**config.mk**
```make
export PLATFORM = asap7
export DESIGN_NAME = uart_word_tx
export DESIGN_NICKNAME = d
export VERILOG_FILES = /design/src/rtl/uart_word_tx_pkg.sv /design/src/rtl/uart_word_tx_byte.sv /design/src/rtl/uart_word_tx.sv
export SDC_FILE = /design/constraint.sdc
export NUM_CORES = 1
export LEC_CHECK = 0
export BUFFER_PORTS_ARGS = -buffer_cell BUFx2_ASAP7_75t_R
export CAP_MARGIN = 20
export CORE_ASPECT_RATIO = 1.75
export CORE_UTILIZATION = 25
export CORNER = BC
export DETAILED_ROUTE_END_ITERATION = 16
export PLACE_DENSITY = 0.48
export SLEW_MARGIN = 15
export SYNTH_ARGS = -nofsm -noshare
export SYNTH_HDL_FRONTEND = slang
export SYNTH_SLANG_ARGS = --single-unit
```
**constraint.sdc**
```tcl
# times in ps, capacitances in fF
create_clock -name clk -period 230 [get_ports clk]
set_input_delay 11.5 -clock clk [delete_from_list [all_inputs] [get_ports clk]]
set_output_delay 11.5 -clock clk [all_outputs]
set_load 2 [all_outputs]
```
**src/rtl/uart_word_tx_pkg.sv**
```systemverilog
// uart_word_tx_pkg: shared UART state encoding, default timing constants and width helper
package uart_word_tx_pkg;
  typedef enum logic [1:0] {S_IDLE, S_START, S_DATA, S_STOP} state_t;
  localparam int DEF_DATA_BITS      = 8;
  localparam int DEF_SB_TICK        = 16;
  localparam int DEF_OVERSAMPLE     = 16;
  localparam int DEF_BYTES_PER_WORD = 4;
  function automatic int cnt_width(input int n);
    return n > 1 ? $clog2(n) : 1;
  endfunction
endpackage

```
**src/rtl/uart_word_tx_byte.sv**
```systemverilog
// uart_word_tx_byte: 8N1 serializer timed by an oversampling baud tick, chainable with no idle gap
//  clk, reset       system clock, synchronous active-high reset
//  i_tick           baud tick (OVERSAMPLE per start/data bit, SB_TICK for stop)
//  i_din            byte to send, sampled with i_tx_start
//  i_tx_start       start request, honoured in IDLE or on the final stop-bit tick
//  o_tx             registered serial line, idle high
//  o_tx_done_tick   registered pulse after each stop bit
//  o_idle           decoded IDLE state
//  o_frame_end      combinational: this cycle's tick ends the stop bit
module uart_word_tx_byte
  import uart_word_tx_pkg::*;
#(
  parameter int DATA_BITS  = DEF_DATA_BITS,
  parameter int SB_TICK    = DEF_SB_TICK,
  parameter int OVERSAMPLE = DEF_OVERSAMPLE
) (
  input  logic                 clk,
  input  logic                 reset,
  input  logic                 i_tick,
  input  logic [DATA_BITS-1:0] i_din,
  input  logic                 i_tx_start,
  output logic                 o_tx,
  output logic                 o_tx_done_tick,
  output logic                 o_idle,
  output logic                 o_frame_end
);
  localparam int CW = cnt_width(OVERSAMPLE > SB_TICK ? OVERSAMPLE : SB_TICK);
  localparam int BW = cnt_width(DATA_BITS);
  localparam logic [CW-1:0] OS_LAST  = CW'(OVERSAMPLE - 1);
  localparam logic [CW-1:0] SB_LAST  = CW'(SB_TICK - 1);
  localparam logic [BW-1:0] BIT_LAST = BW'(DATA_BITS - 1);
  state_t               r_state;
  logic [CW-1:0]        r_tick_cnt;
  logic [BW-1:0]        r_bit_cnt;
  logic [DATA_BITS-1:0] r_byte;
  logic                 r_tx;
  logic                 r_done;
  logic                 w_os_end;
  logic                 w_bit_last;
  logic [CW-1:0]        w_tick_inc;
  assign w_os_end       = i_tick & (r_tick_cnt == OS_LAST);
  assign w_bit_last     = r_bit_cnt == BIT_LAST;
  assign w_tick_inc     = r_tick_cnt + CW'(1);
  assign o_frame_end    = (r_state == S_STOP) & i_tick & (r_tick_cnt == SB_LAST);
  assign o_idle         = r_state == S_IDLE;
  assign o_tx           = r_tx;
  assign o_tx_done_tick = r_done;
  always_ff @(posedge clk) begin
    if (reset) begin
      r_state    <= S_IDLE;
      r_tick_cnt <= '0;
      r_bit_cnt  <= '0;
      r_byte     <= '0;
      r_tx       <= 1'b1;
      r_done     <= 1'b0;
    end else begin
      r_done <= o_frame_end;
      case (r_state)
        S_IDLE:
          if (i_tx_start) begin
            r_state    <= S_START;
            r_tx       <= 1'b0;
            r_byte     <= i_din;
            r_tick_cnt <= '0;
            r_bit_cnt  <= '0;
          end
        S_START:
          if (i_tick) begin
            r_tick_cnt <= w_os_end ? '0 : w_tick_inc;
            if (w_os_end) begin
              r_state <= S_DATA;
              r_tx    <= r_byte[0];
            end
          end
        S_DATA:
          if (i_tick) begin
            r_tick_cnt <= w_os_end ? '0 : w_tick_inc;
            if (w_os_end) begin
              r_byte    <= r_byte >> 1;
              r_bit_cnt <= w_bit_last ? '0 : r_bit_cnt + BW'(1);
              r_state   <= w_bit_last ? S_STOP : S_DATA;
              r_tx      <= w_bit_last | r_byte[1];
            end
          end
        S_STOP:
          if (i_tick) begin
            r_tick_cnt <= o_frame_end ? '0 : w_tick_inc;
            // chaining straight into the next start bit keeps frames back to back
            if (o_frame_end) begin
              r_state <= i_tx_start ? S_START : S_IDLE;
              r_tx    <= ~i_tx_start;
              r_byte  <= i_tx_start ? i_din : r_byte;
            end
          end
        default: r_state <= S_IDLE;
      endcase
    end
  end
endmodule

```
**src/rtl/uart_word_tx.sv**
```systemverilog
// uart_word_tx: serializes 32-bit debug words as consecutive little-endian 8N1 frames
//  clk, reset       system clock, synchronous active-high reset
//  tick             baud tick from the shared baud generator
//  word_in          word to send; word_valid qualifies it
//  word_ready       high only while idle; transfer on word_valid & word_ready
//  tx               registered serial line, idle high
//  tx_busy          high from acceptance until the last stop bit completes
//  byte_done_tick   pulse after every frame's stop bit
//  word_done_tick   pulse coincident with the final byte_done_tick of a word
module uart_word_tx
  import uart_word_tx_pkg::*;
#(
  parameter int DATA_BITS      = DEF_DATA_BITS,
  parameter int SB_TICK        = DEF_SB_TICK,
  parameter int OVERSAMPLE     = DEF_OVERSAMPLE,
  parameter int BYTES_PER_WORD = DEF_BYTES_PER_WORD
) (
  input  logic                                clk,
  input  logic                                reset,
  input  logic                                tick,
  input  logic [DATA_BITS*BYTES_PER_WORD-1:0] word_in,
  input  logic                                word_valid,
  output logic                                word_ready,
  output logic                                tx,
  output logic                                tx_busy,
  output logic                                byte_done_tick,
  output logic                                word_done_tick
);
  localparam int IW = cnt_width(BYTES_PER_WORD);
  localparam logic [IW-1:0] LAST = IW'(BYTES_PER_WORD - 1);
  logic [DATA_BITS*BYTES_PER_WORD-1:0] r_word_buf;
  logic [IW-1:0]                       r_byte_idx;
  logic                                r_busy;
  logic                                r_word_done;
  logic [IW-1:0]                       w_next_idx;
  logic [DATA_BITS-1:0]                w_din;
  logic                                w_idle;
  logic                                w_accept;
  logic                                w_more;
  logic                                w_frame_end;
  assign w_accept       = word_valid & w_idle;
  assign w_more         = r_busy & (r_byte_idx != LAST);
  assign w_next_idx     = r_byte_idx + IW'(1);
  // the byte presented at a frame end is the one after the byte currently on the line
  assign w_din          = w_accept ? word_in[DATA_BITS-1:0] : r_word_buf[w_next_idx*DATA_BITS +: DATA_BITS];
  assign word_ready     = w_idle;
  assign tx_busy        = r_busy;
  assign word_done_tick = r_word_done;
  uart_word_tx_byte #(
    .DATA_BITS (DATA_BITS),
    .SB_TICK   (SB_TICK),
    .OVERSAMPLE(OVERSAMPLE)
  ) u_byte (
    .clk           (clk),
    .reset         (reset),
    .i_tick        (tick),
    .i_din         (w_din),
    .i_tx_start    (w_accept | w_more),
    .o_tx          (tx),
    .o_tx_done_tick(byte_done_tick),
    .o_idle        (w_idle),
    .o_frame_end   (w_frame_end)
  );
  always_ff @(posedge clk) begin
    if (reset) begin
      r_word_buf  <= '0;
      r_byte_idx  <= '0;
      r_busy      <= 1'b0;
      r_word_done <= 1'b0;
    end else begin
      r_word_done <= w_frame_end & ~w_more;
      if (w_accept) begin
        r_word_buf <= word_in;
        r_byte_idx <= '0;
        r_busy     <= 1'b1;
      end else if (w_frame_end) begin
        r_byte_idx <= w_more ? w_next_idx : r_byte_idx;
        r_busy     <= w_more;
      end
    end
  end
endmodule

```
Yosys cells after proc, flatten, opt, wreduce, memory -nomap -nowiden. Cells that the tools add are included. Widths: inputs -> output; s select.

Register bits after elaboration: 55. Output and inout bits: 5. Word-level logic and storage cells: 87.

$add $sub $neg: 3. Equality and inequality tests: 14. Shifts and indexed selects: 1. Mux-type cells: 38. Bitwise gates (word level): 10. Reduce and logical (&&, ||, !) cells: 11.

Operator list (count): $mux 8 (6); $shiftx 32x6->8 (1); $pmux 8 s3 (1); $mux 4 (5); $mux 2 (7); $mux 3 (4); $pmux 4 s3 (1); $mux 1 (11); $ne 2x1->1 const B (5); $ne 2x2->1 const B (4); $pmux 2 s4 (1); $reduce_and 7->1 (1); $and 1x1->1 (6); $pmux 3 s2 (1); $reduce_and 5->1 (1); $add 4x1->4 const B (1); $eq 2x2->1 const B (2); $eq 4x4->1 const B (1); $pmux 1 s4 (1); $reduce_and 4->1 (1); $reduce_bool 2->1 (2); $reduce_or 2->1 (2); $add 3x1->3 const B (1); $eq 3x3->1 const B (1); 8 further kinds (10).

Longest topological paths before layout. Gate-level depths: netlist (run 1).

Word-level depth: 7. Depth in mapped cells: 8. Depth with buffers taken out: 5.

Cells and area by module. A second synthesis (run 1) with hierarchy kept.

Cell total of the unflattened synthesis: 323. Area total of the unflattened synthesis: 42.749 um^2.

By module, submodules not included: uart_word_tx (times used 1, cells each 188, area each 25.384 um^2, seq. area each 10.498 um^2); uart_word_tx_byte (times used 1, cells each 135, area each 17.365 um^2, seq. area each 5.540 um^2).

Least setup slack after synthesis (run 1). Ideal clock, no wire load.

Path kind: register to register. Start: reg u_byte.r_tick_cnt[2]. End: reg u_byte.r_byte[7]. Setup time: 15.1 ps. Arrival time: 167.2 ps. Data required time: 214.9 ps. Path slack: 47.7 ps. Cell stages (with the launch flop): 7. Buffers on the path: 1. Cell sequence: DFFHQNx1 NOR3x1 AO31x2 OA211x2 BUFx4f OR3x1 OAI21x1.

Cells in the longest elaborated chain, start to end: 4. Elaborated cells on any way between the ends: 6. Classes of those cells: 3 x eq/ne; 2 x bitwise; 1 x reduce/logical.

Ends and longest elaborated chain: from (decl) (line uart_word_tx_byte.sv:33) `logic [CW-1:0] r_tick_cnt;`; from (signal assigned) (line uart_word_tx_byte.sv:69) `r_tick_cnt <= w_os_end ? '0 : w_tick_inc;`; from (signal assigned) (line uart_word_tx_byte.sv:77) `r_tick_cnt <= w_os_end ? '0 : w_tick_inc;`; from (signal assigned) (line uart_word_tx_byte.sv:87) `r_tick_cnt <= o_frame_end ? '0 : w_tick_inc;`; $eq 4x4->1 (*) (line uart_word_tx_byte.sv:41, uart_word_tx_byte.sv:44); $and 1x1->1 (on tied branches) (line uart_word_tx_byte.sv:44, uart_word_tx_byte.sv:41); $ne 2x1->1 (no source line); $reduce_and 5->1 (no source line) (*); to (signal assigned) (line uart_word_tx_byte.sv:63) `r_byte <= i_din;`; to (signal assigned) (line uart_word_tx_byte.sv:79) `r_byte <= r_byte >> 1;`; to (signal assigned) (line uart_word_tx_byte.sv:92) `r_byte <= i_tx_start ? i_din : r_byte;`; to (decl) (line uart_word_tx_byte.sv:35) `logic [DATA_BITS-1:0] r_byte;`.

Every way passes the cells marked *; elsewhere a longest branch is shown, timed or not. A chain may end at the register's enable or synchronous reset.

Worst setup path after layout (run 1).
Start: reg u_byte.r_state[0]. End: reg u_byte.r_byte[4].

Cells in the longest elaborated chain, start to end: 7. Elaborated cells on any way between the ends: 18. Classes of those cells: 6 x eq/ne; 5 x mux; 4 x bitwise; 3 x reduce/logical.

Ends and longest elaborated chain: from (decl) (line uart_word_tx_byte.sv:32) `state_t r_state;`; from (signal assigned) (line uart_word_tx_byte.sv:81) `r_state <= w_bit_last ? S_STOP : S_DATA;`; from (signal assigned) (line uart_word_tx_byte.sv:90) `r_state <= i_tx_start ? S_START : S_IDLE;`; $logic_not 2->1 (line uart_word_tx_byte.sv:45, uart_word_tx_byte.sv:58); $and 1x1->1 (line uart_word_tx.sv:41) `assign w_accept = word_valid & w_idle;`; $mux 8 / $or 1x1->1 (equally long branches) (line uart_word_tx.sv:45, uart_word_tx.sv:58); $mux 8 (line uart_word_tx_byte.sv:60, uart_word_tx_byte.sv:92); $mux 8 (line uart_word_tx_byte.sv:89) `if (o_frame_end) begin`; $mux 8 (line uart_word_tx_byte.sv:86) `if (i_tick) begin`; $pmux 8 s3 (line uart_word_tx_byte.sv:58) `case (r_state)`.

Several ways; a longest one is shown, not always the timed one. The select of a mux whose other input is x is not followed.

==> results of run 1 <==
## cell families after synthesis
group | share of synthesized area
AND/OR/NAND/NOR | 0.2428
AO/OA/AOI/OAI | 0.2804
buffers and inverters | 0.07511
XOR/XNOR | 0.008226
flip-flops | 0.3934
## state kept, by name (all words and copies together), names as in the netlist
name and count:
tx_busy 1, u_byte.r_byte 8, u_byte.o_tx_done_tick 1, u_byte.o_tx 1, word_done_tick 1, u_byte.r_tick_cnt 4
r_byte_idx 2, u_byte.r_bit_cnt 3, r_word_buf 32, u_byte.r_state 2
## worst max-delay path by stage
stage	start	end	cells past startpoint
2_1_floorplan	u_byte.r_tick_cnt[2]	u_byte.r_byte[7]	6
3_3_place_gp	u_byte.r_state[0]	u_byte.r_byte[6]	5
3_5_place_dp	u_byte.r_state[0]	u_byte.r_byte[6]	5
4_1_cts	u_byte.r_state[0]	u_byte.r_byte[4]	5
5_1_grt	u_byte.r_state[0]	u_byte.r_byte[4]	5
6_report	u_byte.r_state[0]	u_byte.r_byte[4]	5
## report_power, final
| group | switching, mW | internal, mW | leakage (nW) | total [mW] |
|---|---|---|---|---|
| clock network | 0.118 | 0.0949 | 0.745 | 0.213 |
| registers | 0.0178 | 0.387 | 8.90 | 0.405 |
| logic | 0.0696 | 0.0893 | 21.0 | 0.159 |
## per-stage QoR
step	cells	util	hold slack, ps
after CTS	532	0.3219	1.244
final	532	0.3219	2.592
after global routing	532	0.3219	1.353
after floorplan	310	-	17.07
after global placement	461	0.2876	30.88
after detailed placement	461	0.2876	30.50
## routing by layer
| layer | vias to the layer above | global-route usage | routed length, µm |
|---|---|---|---|
| M4 | 30 | 0.01111 | 36 |
| M5 | 0 | 0.02077 | 36 |
| M3 | 118 | 0.1160 | 496 |
| M7 | - | 0 | 0 |
| M6 | 0 | 0 | 0 |
| M1 | 1291 | - | - |
| M2 | 1689 | 0.09887 | 330 |
## critical path, stage by stage, from the launching register on
cell and delay (ps):
DFFHQNx1 65, AND3x1 42, BUFx3 29, OR4x1 27
AO32x1 25, OAI21x1 9
## cell type report
cell class / instances / area (µm²) / share of cell area
Clock buffer: 7 / 0.8602 / 0.01661
Sequential cell: 55 / 16.04 / 0.3096
Multi-Input combinational cell: 208 / 21.67 / 0.4182
Clock inverter: 1 / 0.07290 / 0.001407
Inverter: 26 / 1.225 / 0.02364
Timing Repair Buffer: 111 / 8.325 / 0.1607
Tap cell: 124 / 3.616 / 0.06980
## repair_timing
| action | in CTS | in global routing |
|---|---|---|
| hold buffers | 63 | 0 |
| endpoints found under the setup margin | 0 | 0 |
| hold endpoints to repair | 32 | 0 |
## placed cells by master (no fill, tap or decap), types with 2 or more instances in the layout
| master | instances |
|---|---|
| AO32x1 | 4 |
| OR5x1 | 3 |
| INVx2 | 2 |
| AO22x1 | 5 |
| AND3x2 | 2 |
| OA211x2 | 41 |
| AND2x2 | 7 |
| NOR2x1 | 6 |
| AO21x1 | 13 |
| NOR3x1 | 2 |
| NAND2x1 | 42 |
| OA21x2 | 15 |
| DFFHQNx1 | 55 |
| BUFx4 | 5 |
| BUFx6f | 2 |
| INVx3 | 3 |
| OAI21x1 | 15 |
| AND3x1 | 7 |
| INVx1 | 22 |
| OR4x1 | 6 |
| BUFx3 | 6 |
| AND4x1 | 2 |
| OR2x2 | 8 |
| OR3x1 | 17 |
| BUFx2 | 103 |
==> results.toml, run 1 <==
[run_status]
status = "complete, no violations"

[setup_path]
cp-end-kind = "register"
reg2reg_from = "u_byte.r_state[0]"
critPathArrivalTime_ps = 244
crit_required_ps = 265
worstReg2RegEnd = "u_byte.r_byte[4]"
r2r_slack_ps = 20
r2r_cells = 5
path_max_fanout = 12
worst-setup-path-type = "register to register"
start_kind = "register"

[worst_hold_path]
hold_class = "primary input to register"
whs_endpoint = "u_byte.o_tx_done_tick"
hold_depth = 3
hp-start = "tick"

[synth]
synth_cells = 310
syn_area_um2 = 40.77
yosysWarnings = 1
synth.distinct_cells = 38
netlist_top_cells_count = "DFFHQNx1, NAND2x1, OA211x2"
syn_avg_cell_area_um2 = 0.1315
syn-num-nets = 346
synth-seq-cells = 55
ys_top_cells_by_area = "DFFHQNx1, OA211x2, NAND2x1, OAI21x1, OA21x2"
yosysSeqAreaShare = 0.3934
yosys.area.top_type_share = 0.3934
synth_top_area_cell = "DFFHQNx1"
synth.most_common_cell = "DFFHQNx1"
synth_top_flop_cell = "DFFHQNx1"
async_reset_ff_frac = 0

[power_and_ir_drop]
finalPower_mw = 0.7773
leakagePower_nw = 30.64
vdd_ir_drop_max_v = 0.004542
p_per_area_nw_per_um2 = 15010

[die]
die_h_um = 18.89
die_x_um = 11.65
rows = 62
pin_count = 41
initial_core_util = 0.2534
die_area_um2 = 220.1
coreArea_um2 = 160.9

[final_layout]
syn_to_final_growth_pct = 27.07
nFillCells = 785
layout-drive-gt1-share = 0.4951
nNetsFinal = 443
n_antenna_cell = 0
final_area_um2 = 51.80

[route]
wl_um = 900
viasPerCell = 5.880
num_vias = 3128
ant_nets = 0
dr.first_iter.drc_count = 58
wire_per_inst_um = 1.692
drc = 0
dr.pass1.iters = 3

[clock_tree]
clock_path_buffers = 2
post_cts_resized = 0
root_buffer = "BUFx4"
cts_buffers = 5
clk_pin_slew_worst_paths_ps = 22
cts_tree = "done"
clock_sinks = 55
htreeDepth = 2
insertion_delay_ps = 45
cts_post_setup_buffers_inserted = 0

[timing]
fmax_mhz = 4768
finalCritPeriodShare = 0.9119
relSlewSlack = 0.7249
hold_violations = 0
rsz0062_at_grt = "no"
setup_tns_ps = 0
skew_ps = 3.021
fin_ws_ps = 20.27
period_needed_ps = 209.7
finalSetupViolations = 0
tightest_slew_ps = 88.03
slew_viol_final = 0

[global_routing]
grt_pass1_wl_um = 1469
grt_max_degree = 39
overflow = 0
grt_pass1_vias = 3122
grt_use_total = 0.05135

[placed_design]
dpl_cell_area_um2 = 46.28
pre_cts_ws_ps = 23.43
numPortBuffers = 40
gp_congestion = 0.5407
place_hpwl_um = 666.3

[job]
drv_cap = 0
No activity file was read; power rests on OpenSTA's default activity.
==> run 2, diff against run 1 <==
- CORE_ASPECT_RATIO: 1.75 -> not set
- PLACE_DENSITY: 0.48 -> 0.41
==> run 2 against run 1 <==
Clock skew increased by 0.51 ps. Total power increased by 5.9%. Core utilization up 0.65 points. Fmax grew 5.8%. Flip-flop and latch count unchanged. First-iteration DRC count unchanged. Wire length down 2.1%. Via count decreased by 0.38%. Largest power group unchanged.
==> results.toml, run 2 (synthesis results as in run 1) <==
[setup_path]
crit_required_ps = 266
cp_slowest_cell = "DFFHQNx1"
r2r_slack_ps = 32
cp-end-kind = "register"
reg2reg_from = "r_byte_idx[1]"
path_max_fanout = 12
critical_path.top_delay_family = "flip-flops"
r2r_cells = 5
worst-setup-path-type = "register to register"
worst-path-buf-inv = 0
critPathMaxStageDelay_ps = 66
worstReg2RegEnd = "u_byte.r_byte[3]"
critPathArrivalTime_ps = 234
start_kind = "register"
worstPathCellList = "NOR2x2, NOR2x1, OA211x2, NAND2x1, OAI21x1"

[clock_tree]
clk_pin_slew_worst_paths_ps = 26
cts_post_setup_buffers_inserted = 0
root_buffer = "BUFx4"
htreeDepth = 2
post_cts_resized = 0
clock_sinks = 55
cts_buffers = 5
holdBufCountCts = 66
clock_path_buffers = 2
cts_tree = "done"
insertion_delay_ps = 47

[final_layout]
largestRegisters = "r_word_buf (32), u_byte.r_byte (8), u_byte.r_tick_cnt (4)"
layout-drive-gt1-share = 0.5036
largest_register = "r_word_buf"
n_antenna_cell = 0
largest_reg_flops = 32
syn_to_final_growth_pct = 26.97
final_common_cell = "BUFx2"
fin_util = 0.3284
final_cell_mix = "BUFx2, DFFHQNx1, NAND2x1"
final_area_um2 = 51.76
nNetsFinal = 450

[timing]
finalSetupViolations = 0
fmax_mhz = 5044
setup_tns_ps = 0
skew_ps = 3.527
tightest_slew_ps = 69.39
period_needed_ps = 198.3
rsz0062_at_grt = "no"
finalCritPeriodShare = 0.8621
fin_ws_ps = 31.73
relSlewSlack = 0.7831
slew_viol_final = 0
hold_violations = 0

[worst_hold_path]
hp-start = "word_in[1]"
whs_endpoint = "r_word_buf[1]"
hold_depth = 4
hold_class = "primary input to register"

[placed_design]
numPortBuffers = 40
dpl_cell_area_um2 = 45.75
pre_cts_ws_ps = 33.40
place_hpwl_um = 644
gp_congestion = 0.5070

[die]
rows = 46
initial_core_util = 0.2587
die_x_um = 14.77
coreArea_um2 = 157.6
die_area_um2 = 218.1
pin_count = 41
die_h_um = 14.77

[route]
viasPerCell = 6.146
wl_um = 881
m2_length_um = 403
wl_m4_um = 46
dr.first_iter.drc_count = 58
dr.pass1.iters = 4
wl_m3_um = 411
drc = 0
wire_per_inst_um = 1.738
ant_nets = 0
top_layer = "M5"
num_vias = 3116

[power_and_ir_drop]
finalPower_mw = 0.8231
vdd_ir_drop_max_v = 0.004909
leakagePower_nw = 31.54
p_per_area_nw_per_um2 = 15900

[global_routing]
grt_max_degree = 29
overflow = 0
grt_use_total = 0.05193
grt_pass1_vias = 3123
grt_pass1_wl_um = 1425

[run_status]
status = "complete, no violations"

[job]
drv_cap = 0
-- run 2: worst max path at each step --
stage	start	to	slack, ps	cells past startpoint
after floorplan	u_byte.r_tick_cnt[2]	u_byte.r_byte[7]	48	6
after detailed placement	u_byte.r_state[0]	u_byte.r_byte[3]	33	5
after global placement	u_byte.r_state[0]	u_byte.r_byte[6]	33	5
after global routing	r_byte_idx[1]	u_byte.r_byte[4]	22	5
final	r_byte_idx[1]	u_byte.r_byte[3]	32	5
after CTS	u_byte.r_state[0]	u_byte.r_byte[3]	31	5
-- run 2: layer usage --
metal / track usage / vias up
M1: - / 1306
M2: 0.1210 / 1680
M3: 0.09990 / 105
M4: 0.01826 / 25
M5: 0.01384 / 0
M6: 0 / 0
M7: 0 / -
-- run 2: worst register-to-register path, delay by kind of cell (launching register included) --
family / cells / stage delay, ps
AND/OR/NAND/NOR: 3 / 67
flip-flops: 1 / 66
AO/OA/AOI/OAI: 2 / 55
-- run 2: cell type report --
type,count,area [µm²]
Timing Repair Buffer,118,8.952
Tap cell,92,2.683
Fill cell,800,105.9
Clock buffer,6,0.9477
Multi-Input combinational cell,208,21.67
Inverter,26,1.225
Sequential cell,55,16.04
Clock inverter,2,0.2479
-- run 2: per-stage QoR --
stage | hold slack (ps) | std cells
6_report | 2.939 | 507
4_1_cts | 1.916 | 507
3_5_place_dp | 30.30 | 433
3_3_place_gp | 30.52 | 433
5_1_grt | 1.284 | 507
2_1_floorplan | 17.07 | 310
-- run 2: power by group --
group / switching [mW] / internal, mW / total (mW)
combinational: 0.0702 / 0.0918 / 0.162
sequential: 0.0172 / 0.387 / 0.405
clock: 0.136 / 0.120 / 0.256
